[src/rtl/peek_poke_bundle_arbiter.sv]
// Two-requester round-robin arbiter feeding a one-entry bundle output register.
// The held bundle is tagged with the index of its source requester. A saturating
// counter per requester records how many of its bundles were accepted.
module peek_poke_bundle_arbiter #(
    parameter int CNT_W = 8
) (
    input  logic             clock,
    input  logic             reset,
    input  logic             io_in0_valid,
    output logic             io_in0_ready,
    input  logic [3:0]       io_in0_aUInt4,
    input  logic [4:0]       io_in0_aSInt5,
    input  logic             io_in0_aBundle_aBool,
    input  logic             io_in0_aBottomBool,
    input  logic             io_in1_valid,
    output logic             io_in1_ready,
    input  logic [3:0]       io_in1_aUInt4,
    input  logic [4:0]       io_in1_aSInt5,
    input  logic             io_in1_aBundle_aBool,
    input  logic             io_in1_aBottomBool,
    output logic             io_out_valid,
    input  logic             io_out_ready,
    output logic [3:0]       io_out_aUInt4,
    output logic [4:0]       io_out_aSInt5,
    output logic             io_out_aBundle_aBool,
    output logic             io_out_aBottomBool,
    output logic             io_out_src,
    output logic [CNT_W-1:0] io_grantCount0,
    output logic [CNT_W-1:0] io_grantCount1
);

    logic last_grant;
    logic slot_free;
    logic grant0;
    logic grant1;
    logic accept0;
    logic accept1;

    // Round-robin grant and handshake decode; the slot can refill while it drains.
    // Readies are held low during reset so that no handshake completes in a reset cycle.
    always_comb begin
        slot_free    = !io_out_valid || io_out_ready;
        grant0       = io_in0_valid && (!io_in1_valid || last_grant);
        grant1       = io_in1_valid && (!io_in0_valid || !last_grant);
        io_in0_ready = !reset && slot_free && grant0;
        io_in1_ready = !reset && slot_free && grant1;
        accept0      = io_in0_valid && io_in0_ready;
        accept1      = io_in1_valid && io_in1_ready;
    end

    // Output register: load on acceptance, clear valid on drain; data is held otherwise.
    always_ff @(posedge clock) begin
        if (reset) begin
            io_out_valid         <= 1'b0;
            io_out_aUInt4        <= '0;
            io_out_aSInt5        <= '0;
            io_out_aBundle_aBool <= 1'b0;
            io_out_aBottomBool   <= 1'b0;
            io_out_src           <= 1'b0;
            last_grant           <= 1'b1;
        end else if (accept0) begin
            io_out_valid         <= 1'b1;
            io_out_aUInt4        <= io_in0_aUInt4;
            io_out_aSInt5        <= io_in0_aSInt5;
            io_out_aBundle_aBool <= io_in0_aBundle_aBool;
            io_out_aBottomBool   <= io_in0_aBottomBool;
            io_out_src           <= 1'b0;
            last_grant           <= 1'b0;
        end else if (accept1) begin
            io_out_valid         <= 1'b1;
            io_out_aUInt4        <= io_in1_aUInt4;
            io_out_aSInt5        <= io_in1_aSInt5;
            io_out_aBundle_aBool <= io_in1_aBundle_aBool;
            io_out_aBottomBool   <= io_in1_aBottomBool;
            io_out_src           <= 1'b1;
            last_grant           <= 1'b1;
        end else if (io_out_ready) begin
            io_out_valid         <= 1'b0;
        end
    end

    // Saturating per-requester acceptance counters.
    always_ff @(posedge clock) begin
        if (reset) begin
            io_grantCount0 <= '0;
            io_grantCount1 <= '0;
        end else begin
            if (accept0 && (io_grantCount0 != '1)) begin
                io_grantCount0 <= io_grantCount0 + 1'b1;
            end
            if (accept1 && (io_grantCount1 != '1)) begin
                io_grantCount1 <= io_grantCount1 + 1'b1;
            end
        end
    end

endmodule

[config.mk]
export PLATFORM = asap7
export DESIGN_NAME = peek_poke_bundle_arbiter
export DESIGN_NICKNAME = d
export VERILOG_FILES = /design/src/rtl/peek_poke_bundle_arbiter.sv
export SDC_FILE = /design/constraint.sdc
export NUM_CORES = 1
export LEC_CHECK = 0
export BUFFER_PORTS_ARGS = -buffer_cell BUFx3_ASAP7_75t_R
export CELL_PAD_IN_SITES_DETAIL_PLACEMENT = 1
export CELL_PAD_IN_SITES_GLOBAL_PLACEMENT = 2
export CORE_UTILIZATION = 30
export CORNER = TC
export CTS_CLUSTER_SIZE = 40
export DETAILED_ROUTE_END_ITERATION = 10
export GPL_TIMING_DRIVEN = 0
export PLACE_DENSITY_LB_ADDON = 0.1
export SKIP_CTS_REPAIR_TIMING = 1
export SYNTH_ARGS = -nofsm -noshare
export SYNTH_HDL_FRONTEND = slang
export SYNTH_SLANG_ARGS = --single-unit
[constraint.sdc]
# times in ps, capacitances in fF
create_clock -name clock -period 300 [get_ports clock]
set_clock_uncertainty 5 [all_clocks]
set_input_delay 15 -clock clock [delete_from_list [all_inputs] [get_ports clock]]
set_output_delay 15 -clock clock [all_outputs]
set_load 10 [all_outputs]
* Word level (Yosys, flattened, before mapping)
Cells that the tools add are included.
** Word-level totals
- Output and inout port bits :: 31
- Bits in registers :: 30
- Word-level logic and storage cells :: 46
- Input port bits :: 27
** Cells by class
- Multiplexer cells :: 13
- Equality and inequality tests :: 2
- $add $sub $neg :: 2
- Reduce and logical (&&, ||, !) cells :: 20
** Operators with widths (count)
- adder 8 x 1 -> 8 bit (second input constant) :: 2
- != test 8 bit (second input constant) :: 2
- 2-to-1 mux 5 bit :: 2
- logical AND 1 bit :: 9
- 2-to-1 mux 1 bit :: 9
- 2-to-1 mux 4 bit :: 2
- logical NOT 1 bit :: 5
- logical OR 1 bit :: 3
- nonzero test 3 bit :: 1
- nonzero test 2 bit :: 1
- OR reduction 2 bit :: 1

* Longest topological paths before layout
Gate-level depths: netlist of run 1.
- Depth in word-level cells :: 7
- Mapped depth :: 6

* Least setup slack after synthesis of run 1
No wires, ideal clock.
- Kind :: register to register
- Start point :: register last_grant
- End point :: register io_out_aBundle_aBool
- Cell stages (with the launch flop) :: 7
- Clock period less this slack :: 269.4 ps
- Arrival :: 244.4 ps
- Path slack :: 30.6 ps
- Cells stage by stage :: DFFHQNx1 > AND2x2 > OR4x1 > BUFx3 > INVx1 > BUFx2 > OA21x2
** RTL lines
- start, declared :: line 32 : logic last_grant;
- start signal, assigned :: line 60 : last_grant <= 1'b1;
- start signal, assigned :: line 68 : last_grant <= 1'b0;
- start signal, assigned :: line 76 : last_grant <= 1'b1;
- logical OR 1 bit (*) :: line 43 : grant0 = io_in0_valid && (!io_in1_valid || last_grant);
- logical AND 1 bit (*) :: line 43
- logical AND 1 bit (*) :: line 45 : io_in0_ready = !reset && slot_free && grant0;
- via io_in0_ready :: line 10 : output logic io_in0_ready,
- logical AND 1 bit (*) :: line 47 : accept0 = io_in0_valid && io_in0_ready;
- 2-to-1 mux 1 bit / nonzero test 2 bit (equally long branches)
- end signal, assigned :: line 65 : io_out_aBundle_aBool <= io_in0_aBundle_aBool;
- end signal, assigned :: line 73 : io_out_aBundle_aBool <= io_in1_aBundle_aBool;
- end, declared :: line 25 : output logic io_out_aBundle_aBool,
Mark *: on every way through the listed nets, which the timed path passes. The rest lies on a longest branch.
A chain may end at the register's enable or synchronous reset.

* Worst setup path in the final report of run 1
- Start point :: register last_grant
- End point :: output io_in0_ready
** Between the ends
- Cells in the longest elaborated chain, start to end :: 3
** Ends and longest elaborated chain (line)
- logical OR 1 bit :: 43
- logical AND 1 bit :: 43
- logical AND 1 bit :: 45
- end, declared :: 10
No other way between the ends.

==> results list, run 1 <==
- The most numerous cell type found on the critical path is BUFx6f.
* Setup repair after global routing missed its margin: false
- CP cell instances: AND2x2, OR4x1, BUFx6f, INVx3, BUFx6f, BUFx6f
- Fraction of registers with async set or reset after synthesis: 0%
- The flow ran to the end, and the final reports show no timing, DRC or antenna violations.
* Area grow syn2layout: 40.5%
- CP startpoint: last_grant
- The clock period could shrink to between 200 and 300 ps.
- The congestion estimate from routability-driven global placement came to roughly 0.5.
- Via count of the first global-routing pass: approximately 1,900
* Element type at the critical path start: flop
- TritonCTS buffer count: 5
- Number of different library cells in the post-synthesis netlist: 23
* Final design utilization: 43.0%
- Across the VDD grid, the largest voltage drop is about 0.0023 V.
* Grt ovf: 0
* Most used flip-flop cell after synthesis: DFFHQNx1
- Synth area leaders: DFFHQNx1, OA21x2, AND3x1
* Clock latency on the worst-skew pair: about 52 ps
- Number of antenna-violating nets in the routed design: 0
- Number of standard cells after synthesis: about 180
* Setup crit end kind: output pin
- For this design the total switching power over the nets is ~85 uW.
* Max Cap Violations: 0
- The internal power of the cells totals between 200 and 250 uW.
* Largest area contributor in the netlist: DFFHQNx1
- Proportion of power drawn by flip-flops and latches: between 40 and 50%
- Setup violations, final: 0
* Static power due to leakage: between 30 and 40 nW
- Post-Synthesis Net Count: 210
- The H-tree was split into 2 levels.
- Worst hold path class: input pin to flop
* Final Max Slew Viols: 0
- The critical path is of the flop to output pin type.
- Routed wire per std cell: approximately 1.6 um
* Half-perimeter wire length after detailed placement: 390 um
- Effective utilization at floorplan: a little under a third
* Synth Register Bits: 30
- Of the synthesized area, sequential elements account for 40.3%.
* Root cell of the clock tree: BUFx2
* Slowest CP cell: DFFHQNx1
* Most common library cells after synthesis: INVx1, DFFHQNx1, OA21x2
- Of the available clock period, the critical path in the final layout requires around 96%.
* Number of core rows: 31
* Comb power frac: approximately a quarter
- The floorplan step defined a core boundary enclosing between 70 and 80 um^2.
- Most used standard cell by instance count after synthesis: INVx1
* Antenna Diode Count: 0
* Fin worst setup slack: about 13 ps
- After clock tree synthesis, the clock-pin slew on the worst setup and hold paths is approximately 31 ps.
* Fraction of final layout cells sized beyond drive strength 1: between 40% and 50%
- Each instance of the synthesized netlist takes up on average around 0.12 um^2.
- Die width: 10.5 um
* Delay contributed by the slowest stage of the critical path: 62 ps
* Area of the die: about 110 um^2
* Count of yosys warnings during synthesis: 1
- Number of nets in the final layout: roughly 290
- The startpoint identified for the worst hold timing path is reset.
- The startpoint identified for the worst register-to-register timing path is io_grantCount1[4].
* I/O pin count: 58
* Maximum fanout along the worst path: 10
* Initial DRC count: 12
- Transition time at the pin with the least slew margin: slightly below 60 ps
- Total routing usage reported by global routing: 5.98%
- Combined area of all synthesized cells: between 20 and 25 um^2
- Counting along the longest clock path gives a buffer depth of 2.
- Switching share of power: between 20% and 30%
* Number of port buffers: between 50 and 60
- After detailed routing, the number of remaining DRC violations is 0.
- TritonCTS built the clock tree.
- For this run, the detailed router's first-pass iteration total came to 2.
- After routing the design area is just over 30 um^2.
- STA puts the critical path data required time at 280 ps.
- Power spread over the standard cell area amounts to ~9400 nW/um^2.
- Before CTS, the worst setup slack after placement is 26.0 ps.
- Wires add up to roughly 520 um.
- Entering global routing, the biggest net connects 11 pins.
* Vias after detailed routing: 1,819
- Maximum frequency from static timing analysis: about 3.5 GHz
- Avg Vias per Cell: 5.63
- Counting every sink on the clock net gives 30.
- STA puts the critical path data arrival time at around 270 ps.
* First-pass GRT wire length: about 830 um
- Fill cell total of the finished layout: 488
* Clock share of power: 30.1%
- Die boundary height: roughly 11 um
- Measured against its own limit, the worst slew margin works out to 81.7%.
- Number of hold-slack violations in the final timing report: 0
- Summed over its instances, the top area cell type makes up between 40% and 50% of the synthesized netlist area.
- After detailed placement, the total cell area comes to 28.4 um^2.
-- power groups by stage --
stage / clock network, mW / registers, mW / logic [mW]
finish: 0.0861 / 0.127 / 0.0730
global route: 0.0909 / 0.128 / 0.0762
CTS: 0.0876 / 0.128 / 0.0692
detailed placement: 0 / 0.133 / 0.0690
global placement: 0 / 0.133 / 0.0690
floorplan: 0 / 0.132 / 0.0491
-- critical path, delay by kind of cell, from the launching register on --
kind | cells | cell delay [ps]
AND/OR/NAND/NOR | 2 | 67
buffers and inverters | 4 | 83
flip-flops | 1 | 62
-- through the flow --
stage	hold slack [ps]	instances	setup TNS [ps]	power (mW)
2_1_floorplan	27.7	183	0	0.181
3_3_place_gp	31.9	301	0	0.202
3_5_place_dp	32.6	301	0	0.202
4_1_cts	-29.4	308	-33.0	0.284
5_1_grt	0.655	323	0	0.295
6_report	1.56	323	0	0.287
-- flip-flops by register name, summed over array words and instances, names as in the netlist --
name and cells:
io_out_aSInt5 5, io_grantCount1 8, last_grant 1, io_out_aBottomBool 1, io_out_src 1, io_grantCount0 8, io_out_aUInt4 4, io_out_aBundle_aBool 1
io_out_valid 1
-- layout by cell type (no fill, tap or decap), drive strengths merged --
| master | n |
|---|---|
| AND2 | 5 |
| AND3 | 21 |
| AND4 | 1 |
| AND5 | 1 |
| AO21 | 15 |
| AOI21 | 3 |
| BUF | 88 |
| DFFHQN | 30 |
| INV | 36 |
| NAND2 | 5 |
| NOR2 | 5 |
| NOR3 | 2 |
| OA21 | 24 |
| OA211 | 3 |
| OAI21 | 2 |
| OR2 | 1 |
| OR3 | 7 |
| OR4 | 6 |
| OR5 | 3 |
| XNOR2 | 3 |
-- cell type report --
type | instances | area (um^2) | share of cell area (%)
sequential | 30 | 8.75 | 28.7
buffer | 10 | 0.889 | 2.91
tap | 62 | 1.81 | 5.92
timing repair buffer | 71 | 6.05 | 19.8
inverter | 36 | 1.60 | 5.26
multi-input combinational | 107 | 10.6 | 34.9
clock buffer | 7 | 0.773 | 2.53
-- path summary, 6_finish.rpt --
check	to	slack, ps	cells after the start
setup / recovery	io_in0_ready	13	6
setup reg to reg	io_grantCount1[2]	27	5
hold / removal	io_grantCount1[4]	2	4
hold reg to reg	io_grantCount0[7]	52	1
-- per-layer routing --
layer,vias to the layer above,wire [um],track usage [%]
M1,758,-,-
M2,944,208,12.1
M3,74,243,11.7
M4,43,31,2.50
M5,0,37,3.06
M6,0,0,0
M7,-,0,0
-- cells by family (layout without fill, tap and decap cells) --
group | after synthesis | after routing | synth area share [%]
buf+inv | 46 | 124 | 10.7
compound gates | 47 | 47 | 21.6
flops | 30 | 30 | 40.3
xor+xnor | 3 | 3 | 2.42
simple gates | 57 | 57 | 25.0
(Power assumes the default switching activity.)
==> run 2: changes to the inputs <==
CORE_MARGIN = 0.5   (was not set)
==> run 2 against run 1 <==
  * Combinational power about the same
  * Die area down 18%
  * Sequential share of layout area up 0.25 points
  * Via count down 1.2%
  * Maximum frequency up 1.1%
  * Sequential power about the same
  * Critical path depth unchanged
  * Non-clock buffer count unchanged
  * Register-to-register slack about the same
  * Sequential cell count unchanged
  * Total power down 8.3%
==> results list, run 2 (synthesis results as in run 1) <==
- The layout has 500 filler cells.
- Portion of the clock cycle consumed by the worst path in the final layout: between 90% and 100%
- Initial DRC count: 18
- Maximum number of pins on one net before global-route repair: 11
* Antenna Diode Count: 0
- Fraction of final layout cells sized beyond drive strength 1: a little under half
- By instance count, the cell type seen most on the critical path is BUFx6f.
- Worst Path Arrival: between 200 and 300 ps
- The final count of hold timing violations was 0.
- Via count of the first global-routing pass: 1,721
* Most frequent cells in the layout: BUFx3, INVx1, DFFHQNx1
- The design draws about 260 uW.
- For this run, design rule violations remaining after detail routing come to 0.
* Grt ovf: 0
- Fin worst setup slack: 16.4 ps
* Cell-internal power: roughly 180 uW
* Largest registers: io_grantCount0: 8 flops, io_grantCount1: 8 flops, io_out_aSInt5: 5 flops
- Leaving out fill and tap cells, the most frequent cell in the layout is BUFx3.
- Sequential cells burn between 40% and 50% of the power.
- Maximum fanout along the worst path: 10
- The smallest clock period supported by the final layout is computed as roughly 280 ps.
- TritonCTS built the clock tree.
- Clock tree synthesis selected as its root buffer the cell BUFx2.
- Minimum setup slack after placement: about 27 ps
* H-Tree Level Count: 2
- Relative to the synthesized area, the layout overhead comes to 39.3%.
* Comb power frac: 27.8%
* Remaining max-slew budget at the tightest pin: just over 80%
* Pre-antenna DRT Iters: 2
* Slowest CP cell: DFFHQNx1
* Setup crit end kind: output pin
- First-pass GRT wire length: 775 um
* Maximum number of buffers from clock root to sink: 2
* Setup repair after global routing missed its margin: false
- Net switching is 31.4% of the power.
- Max Cap Violations: 0
- The critical path is of the flop to output pin type.
- The clock net in this run drives a total of 30 sinks.
* Maximum frequency from static timing analysis: roughly 3.5 GHz
- Overall routed net length: 497 um
* Global placement routability congestion: slightly above 0.5
* Worst vdd rail ir drop: around 0.002 V
- Effective utilization at floorplan: a little under a third
* Clock latency on the worst-skew pair: 49 ps
- Data required time of the critical path: between 200 and 300 ps
* CP startpoint: last_grant
- Total routing usage reported by global routing: approximately 7.0%
- Die boundary height: 9.51 um
* Number of port buffers: 56
- Setup violations remaining at the end of the flow were counted as 0.
* Routed wire per std cell: roughly 1.5 um
* Die width: 9.51 um
- Worst hold path class: input pin to flop
- Clock-pin slew on the worst setup and hold paths: 28 ps
* Final design utilization: 42.9%
- At the pin with the least slew margin, the transition time is approximately 57 ps.
* Core footprint: roughly 71 um^2
- Power density of the placed cells: ~8700 nW/um^2
- The analysis attributes to cell leakage a power of 29.7 nW.
- The count of nets left with antenna violations once routing finished came out at 0.
* TritonCTS buffer count: 5
* CP cell instances: AND2x2, OR4x1, BUFx6f, INVx3, BUFx6f, BUFx6f
- Summing all non-filler instances in the final layout gives an area of 30.3 um^2.
* Half-perimeter wire length after detailed placement: 368 um
- In this run the most critical hold path is launched from reset.
* Final Max Slew Viols: 0
* Number of core rows: 31
- Sw Pwr: approximately 83 uW
- Once placement finished, the instance area stood at between 20 and 30 um^2.
- I/O pin count: 58
* Clock share of power: a little under a quarter
- Reg2reg start: io_grantCount1[4]
* Result of the run: finished, final reports clean
* Avg Vias per Cell: around 5.6
* Delay contributed by the slowest stage of the critical path: around 61 ps
- Element type at the critical path start: flop
* Number of nets in the final layout: between 200 and 300
* Area of the die: 90.4 um^2
- The routed layout has around 1,800 vias.
-- run 2: cell count changes in the layout (fill, tap and decap cells not counted) --
cell | before | now
BUFx2 | 27 | 29
BUFx10 | 2 | 0
-- run 2: through the flow --
step / hold slack (ps) / std cells / TNS, ps
after floorplan: 27.7 / 183 / 0
after global placement: 31.9 / 301 / 0
after detailed placement: 31.7 / 301 / 0
after CTS: -26.6 / 308 / -28.8
after global routing: 2.62 / 323 / 0
final: 4.66 / 323 / 0
-- run 2: worst paths after layout --
| kind | slack [ps] | endpoint | depth (start not counted) |
|---|---|---|---|
| hold / removal | 5 | io_grantCount1[4] | 4 |
| setup reg to reg | 26 | io_grantCount1[2] | 5 |
| setup / recovery | 16 | io_in0_ready | 6 |
| hold reg to reg | 52 | io_grantCount0[7] | 1 |
-- run 2: final cells by class --
class,count,area (um^2),share of cell area [%]
Buffer,10,0.889,2.94
Clock buffer,7,0.510,1.69
Sequential cell,30,8.75,28.9
Tap cell,62,1.81,5.98
Timing Repair Buffer,71,6.05,20.0
Inverter,36,1.60,5.30
Multi-Input combinational cell,107,10.6,35.2
-- run 2: worst max-delay path, delay by kind of cell, from the launching register on --
kind / cells / cell delay [ps]
buffers and inverters: 4 / 83
DFF: 1 / 61
and+or+nand+nor: 2 / 67
-- run 2: layer usage --
layer,share of wire [%],wire length [um],up-vias,global-route usage [%]
M7,0,0,-,0
M6,0,0,0,0
M5,4.4,22,0,2.39
M4,6.8,34,33,2.86
M3,48,238,83,13.7
M2,40,201,924,15.3
M1,-,-,758,-
-- run 2: power groups by stage --
stage / clock (mW) / combinational, mW / sequential [mW]
2_1_floorplan: 0 / 0.0491 / 0.132
3_3_place_gp: 0 / 0.0688 / 0.133
3_5_place_dp: 0 / 0.0689 / 0.133
4_1_cts: 0.0639 / 0.0691 / 0.128
5_1_grt: 0.0671 / 0.0758 / 0.128
6_report: 0.0624 / 0.0730 / 0.128
==> run 3: changes to the inputs <==
ABC_AREA = 1   (was not set)
CORE_UTILIZATION = 32   (was 30)
==> run 3 against run 2 <==
  * Total power rose by 16%
  * Cell count rose by 17%
  * Count of clock-buffer cells in the layout rose by 1
  * Maximum frequency rose by 0.36%
  * Critical path type unchanged
  * Clock power rose by 31%
  * Sequential power barely moved
  * Register-to-register slack got worse by 3 ps
  * Largest cell class unchanged
  * Sequential share of layout area fell by 4.7 points
  * Via count rose by 16%
==> results list, run 3 <==
- TritonCTS buffer count: 5
- Maximum number of buffers from clock root to sink: 2
- Wire length on M4: approximately 24 um
- The endpoint identified for the worst register-to-register timing path is io_out_aSInt5[3].
- Data required time of the critical path: 280 ps
* First-pass GRT wire length: 886 um
* Placed inst area: roughly 34 um^2
- In the final design database the tool counted 338 nets.
- Entering global routing, the biggest net connects 11 pins.
- After the first detailed-routing iteration, the DRC count stood at between 40 and 50.
- Sequential element share of the synthesized area: 32.8%
* Commonest non-fill, non-tap cell in the layout: BUFx3
- Portion of the clock cycle consumed by the worst path in the final layout: 94.2%
- The die is 10.1 um wide.
- Global placement routability congestion: 0.516
- The path with the worst hold slack has its endpoint at io_out_valid.
- Among all cell types in the netlist, the one instantiated most often is INVx1.
- Before antenna repair, the detailed router went through 2 iterations.
- DFFHQNx1 takes more of the synthesized area than any other cell.
* Vias after detailed routing: 2,081
* Effective utilization at floorplan: 33.0%
- Combined area of all synthesized cells: approximately 27 um^2
- Remaining max-slew budget at the tightest pin: 77.9%
- Static power due to leakage: between 30 and 40 nW
- The number of global-route vias before repair came to approximately 2,000.
* Largest registers: io_grantCount0: 8 flops, io_grantCount1: 8 flops, io_out_aSInt5: 5 flops
- In the routed design, unresolved DRC markers number 0.
- For the finished layout, the period the worst path requires is between 200 and 300 ps.
* Synth Register Bits: 30
- Result of the run: finished, final reports clean
- CTS built an H-tree with a depth of 2.
* Number of standard cells after synthesis: 223
* Avg Vias per Cell: ~5.5
* Total routing usage reported by global routing: roughly 7%
* Routed wire per std cell: between 1.5 and 2 um
- During placement, the flow inserted port buffers numbering 57.
* M3 Routed Length: 254 um
- Ranked by total cell area, the synthesized netlist is headed by DFFHQNx1, AOI21x1, OAI21x1.
- Power density of the placed cells: approximately 8400 nW/um^2
- Number of different library cells in the post-synthesis netlist: 21
- Maximum fanout along the worst path: 10
- At the pin with the least slew margin, the transition time is between 70 and 80 ps.
- Setup crit end kind: output pin
* Clock latency on the worst-skew pair: 51 ps
- Clock-pin slew was measured on the worst setup and hold paths at approximately 30 ps.
- Die boundary height: between 10 and 15 um
* Worst hold path class: input pin to flop
* Grt ovf: 0
* Maximum frequency from static timing analysis: 3.54 GHz
- Across the run, the number of max-cap violations was 0.
- Top layer reached by signal wires: M5
- Across the VDD grid, the largest voltage drop is between 0.0015 and 0.002 V.
- At the worst endpoint, the arrival time is between 200 and 300 ps.
- In the synthesized netlist, the cells that appear most often are INVx1, DFFHQNx1, AOI21x1, NOR2x1, OAI21x1.
- The finished cells cover about 36 um^2.
- The floorplan has 33 rows.
- The startpoint identified for the worst register-to-register timing path is io_out_valid.
- Element type at the critical path start: flop
- Setup repair after global routing missed its margin: false
* Flop-to-flop setup slack: about 22 ps
- For this run, the number of Yosys warnings is 1.
- The tree built by TritonCTS fans out to 30 sinks.
- During I/O placement, the number of pins put on the boundary was 58.
- The setup path with the least slack is of type flop to output pin.
- The average instance in the mapped netlist occupies between 0.1 and 0.15 um^2.
- In the final routing, the length of wire on M2 measures 273 um.
- The repair_antennas step left the layout with diodes totalling 0.
- Overall routed net length: ~580 um
* Final Max Slew Viols: 0
- After synthesis, the share of flip-flops with an asynchronous set or reset is 0%.
- For this run, the leading register cell type out of synthesis is DFFHQNx1.
- Setup violations, final: 0
- After layout, the design draws a total of 304 uW.
- Once detailed placement completed, the half-perimeter wirelength came to ~440 um.
- Worst R2R Path Depth: 8
- In this run the standard cell core region covers 80.8 um^2.
* Number of antenna-violating nets in the routed design: 0
- Worst hold path cell count: 4
* Fraction of final layout cells sized beyond drive strength 1: a little over two fifths
- Number of hold-slack violations in the final timing report: 0
- TritonCTS built the clock tree.
* Root cell of the clock tree: BUFx2
* Share of Yosys cell area claimed by the top area cell type: 32.8%
* Area of the die: 102 um^2
- Relative to the synthesized area, the layout overhead comes to 35.8%.
* Beginning of the worst hold path: io_out_ready
- Post-Synthesis Net Count: 250
- In the layout the commonest cells are BUFx3, BUFx2, INVx1.
run 3: report_power, final:
| group | leakage [nW] | switching [mW] | total [mW] | internal, mW |
|---|---|---|---|---|
| clock network | 0.853 | 0.0414 | 0.0815 | 0.0401 |
| logic | 25.6 | 0.0565 | 0.0930 | 0.0365 |
| registers | 6.65 | 0.00392 | 0.130 | 0.126 |
run 3: worst max path at each step:
| stage | end | startpoint |
|---|---|---|
| floorplan | io_out_aBundle_aBool | io_out_valid |
| global route | io_in1_ready | io_out_valid |
| global placement | io_grantCount0[1] | io_out_valid |
| detailed placement | io_grantCount0[1] | io_out_valid |
| finish | io_in1_ready | io_out_valid |
| CTS | io_in1_ready | io_out_valid |
run 3: kinds of logic (layout without fill, tap and decap cells):
| group | count (synthesis) | in the layout | share of synthesized area, % |
|---|---|---|---|
| AOI/OAI and AO/OA | 69 | 69 | 28.8 |
| DFF | 30 | 30 | 32.8 |
| buffers and inverters | 47 | 136 | 9.80 |
| and+or+nand+nor | 72 | 72 | 25.6 |
| xor gates and xnor gates | 5 | 5 | 3.01 |
run 3: cell type report:
| cell class | instances | area (um^2) |
|---|---|---|
| Buffer | 12 | 1.05 |
| Clock buffer | 8 | 0.758 |
| Fill cell | 570 | 44.6 |
| Inverter | 35 | 1.56 |
| Multi-Input combinational cell | 146 | 15.4 |
| Sequential cell | 30 | 8.75 |
| Tap cell | 66 | 1.92 |
| Timing Repair Buffer | 81 | 6.75 |
run 3: worst max-delay path, stage by stage (launching register included):
cell      delay, ps
DFFHQNx1         67
OAI21x1          36
NOR2x2           30
BUFx2            39
BUFx3            36
run 3: per-layer routing:
| metal | vias up | track usage, % |
|---|---|---|
| M1 | 894 | - |
| M2 | 1067 | 17.9 |
| M3 | 79 | 12.2 |
| M4 | 41 | 2.23 |
| M5 | 0 | 2.19 |
| M6 | 0 | 0 |
| M7 | - | 0 |
run 3: stage by stage:
stage / util (%) / std cells / hold WS (ps) / setup TNS, ps / setup slack [ps]
5_1_grt: 44.8 / 378 / 1.06 / 0 / 2.99
6_report: 44.8 / 378 / 1.76 / 0 / 17.4
3_3_place_gp: 41.5 / 346 / 45.1 / 0 / 36.8
3_5_place_dp: 41.5 / 346 / 44.8 / 0 / 36.0
4_1_cts: 42.4 / 354 / -16.9 / -1.41 / -1.41
2_1_floorplan: - / 223 / 26.5 / 0 / 43.2
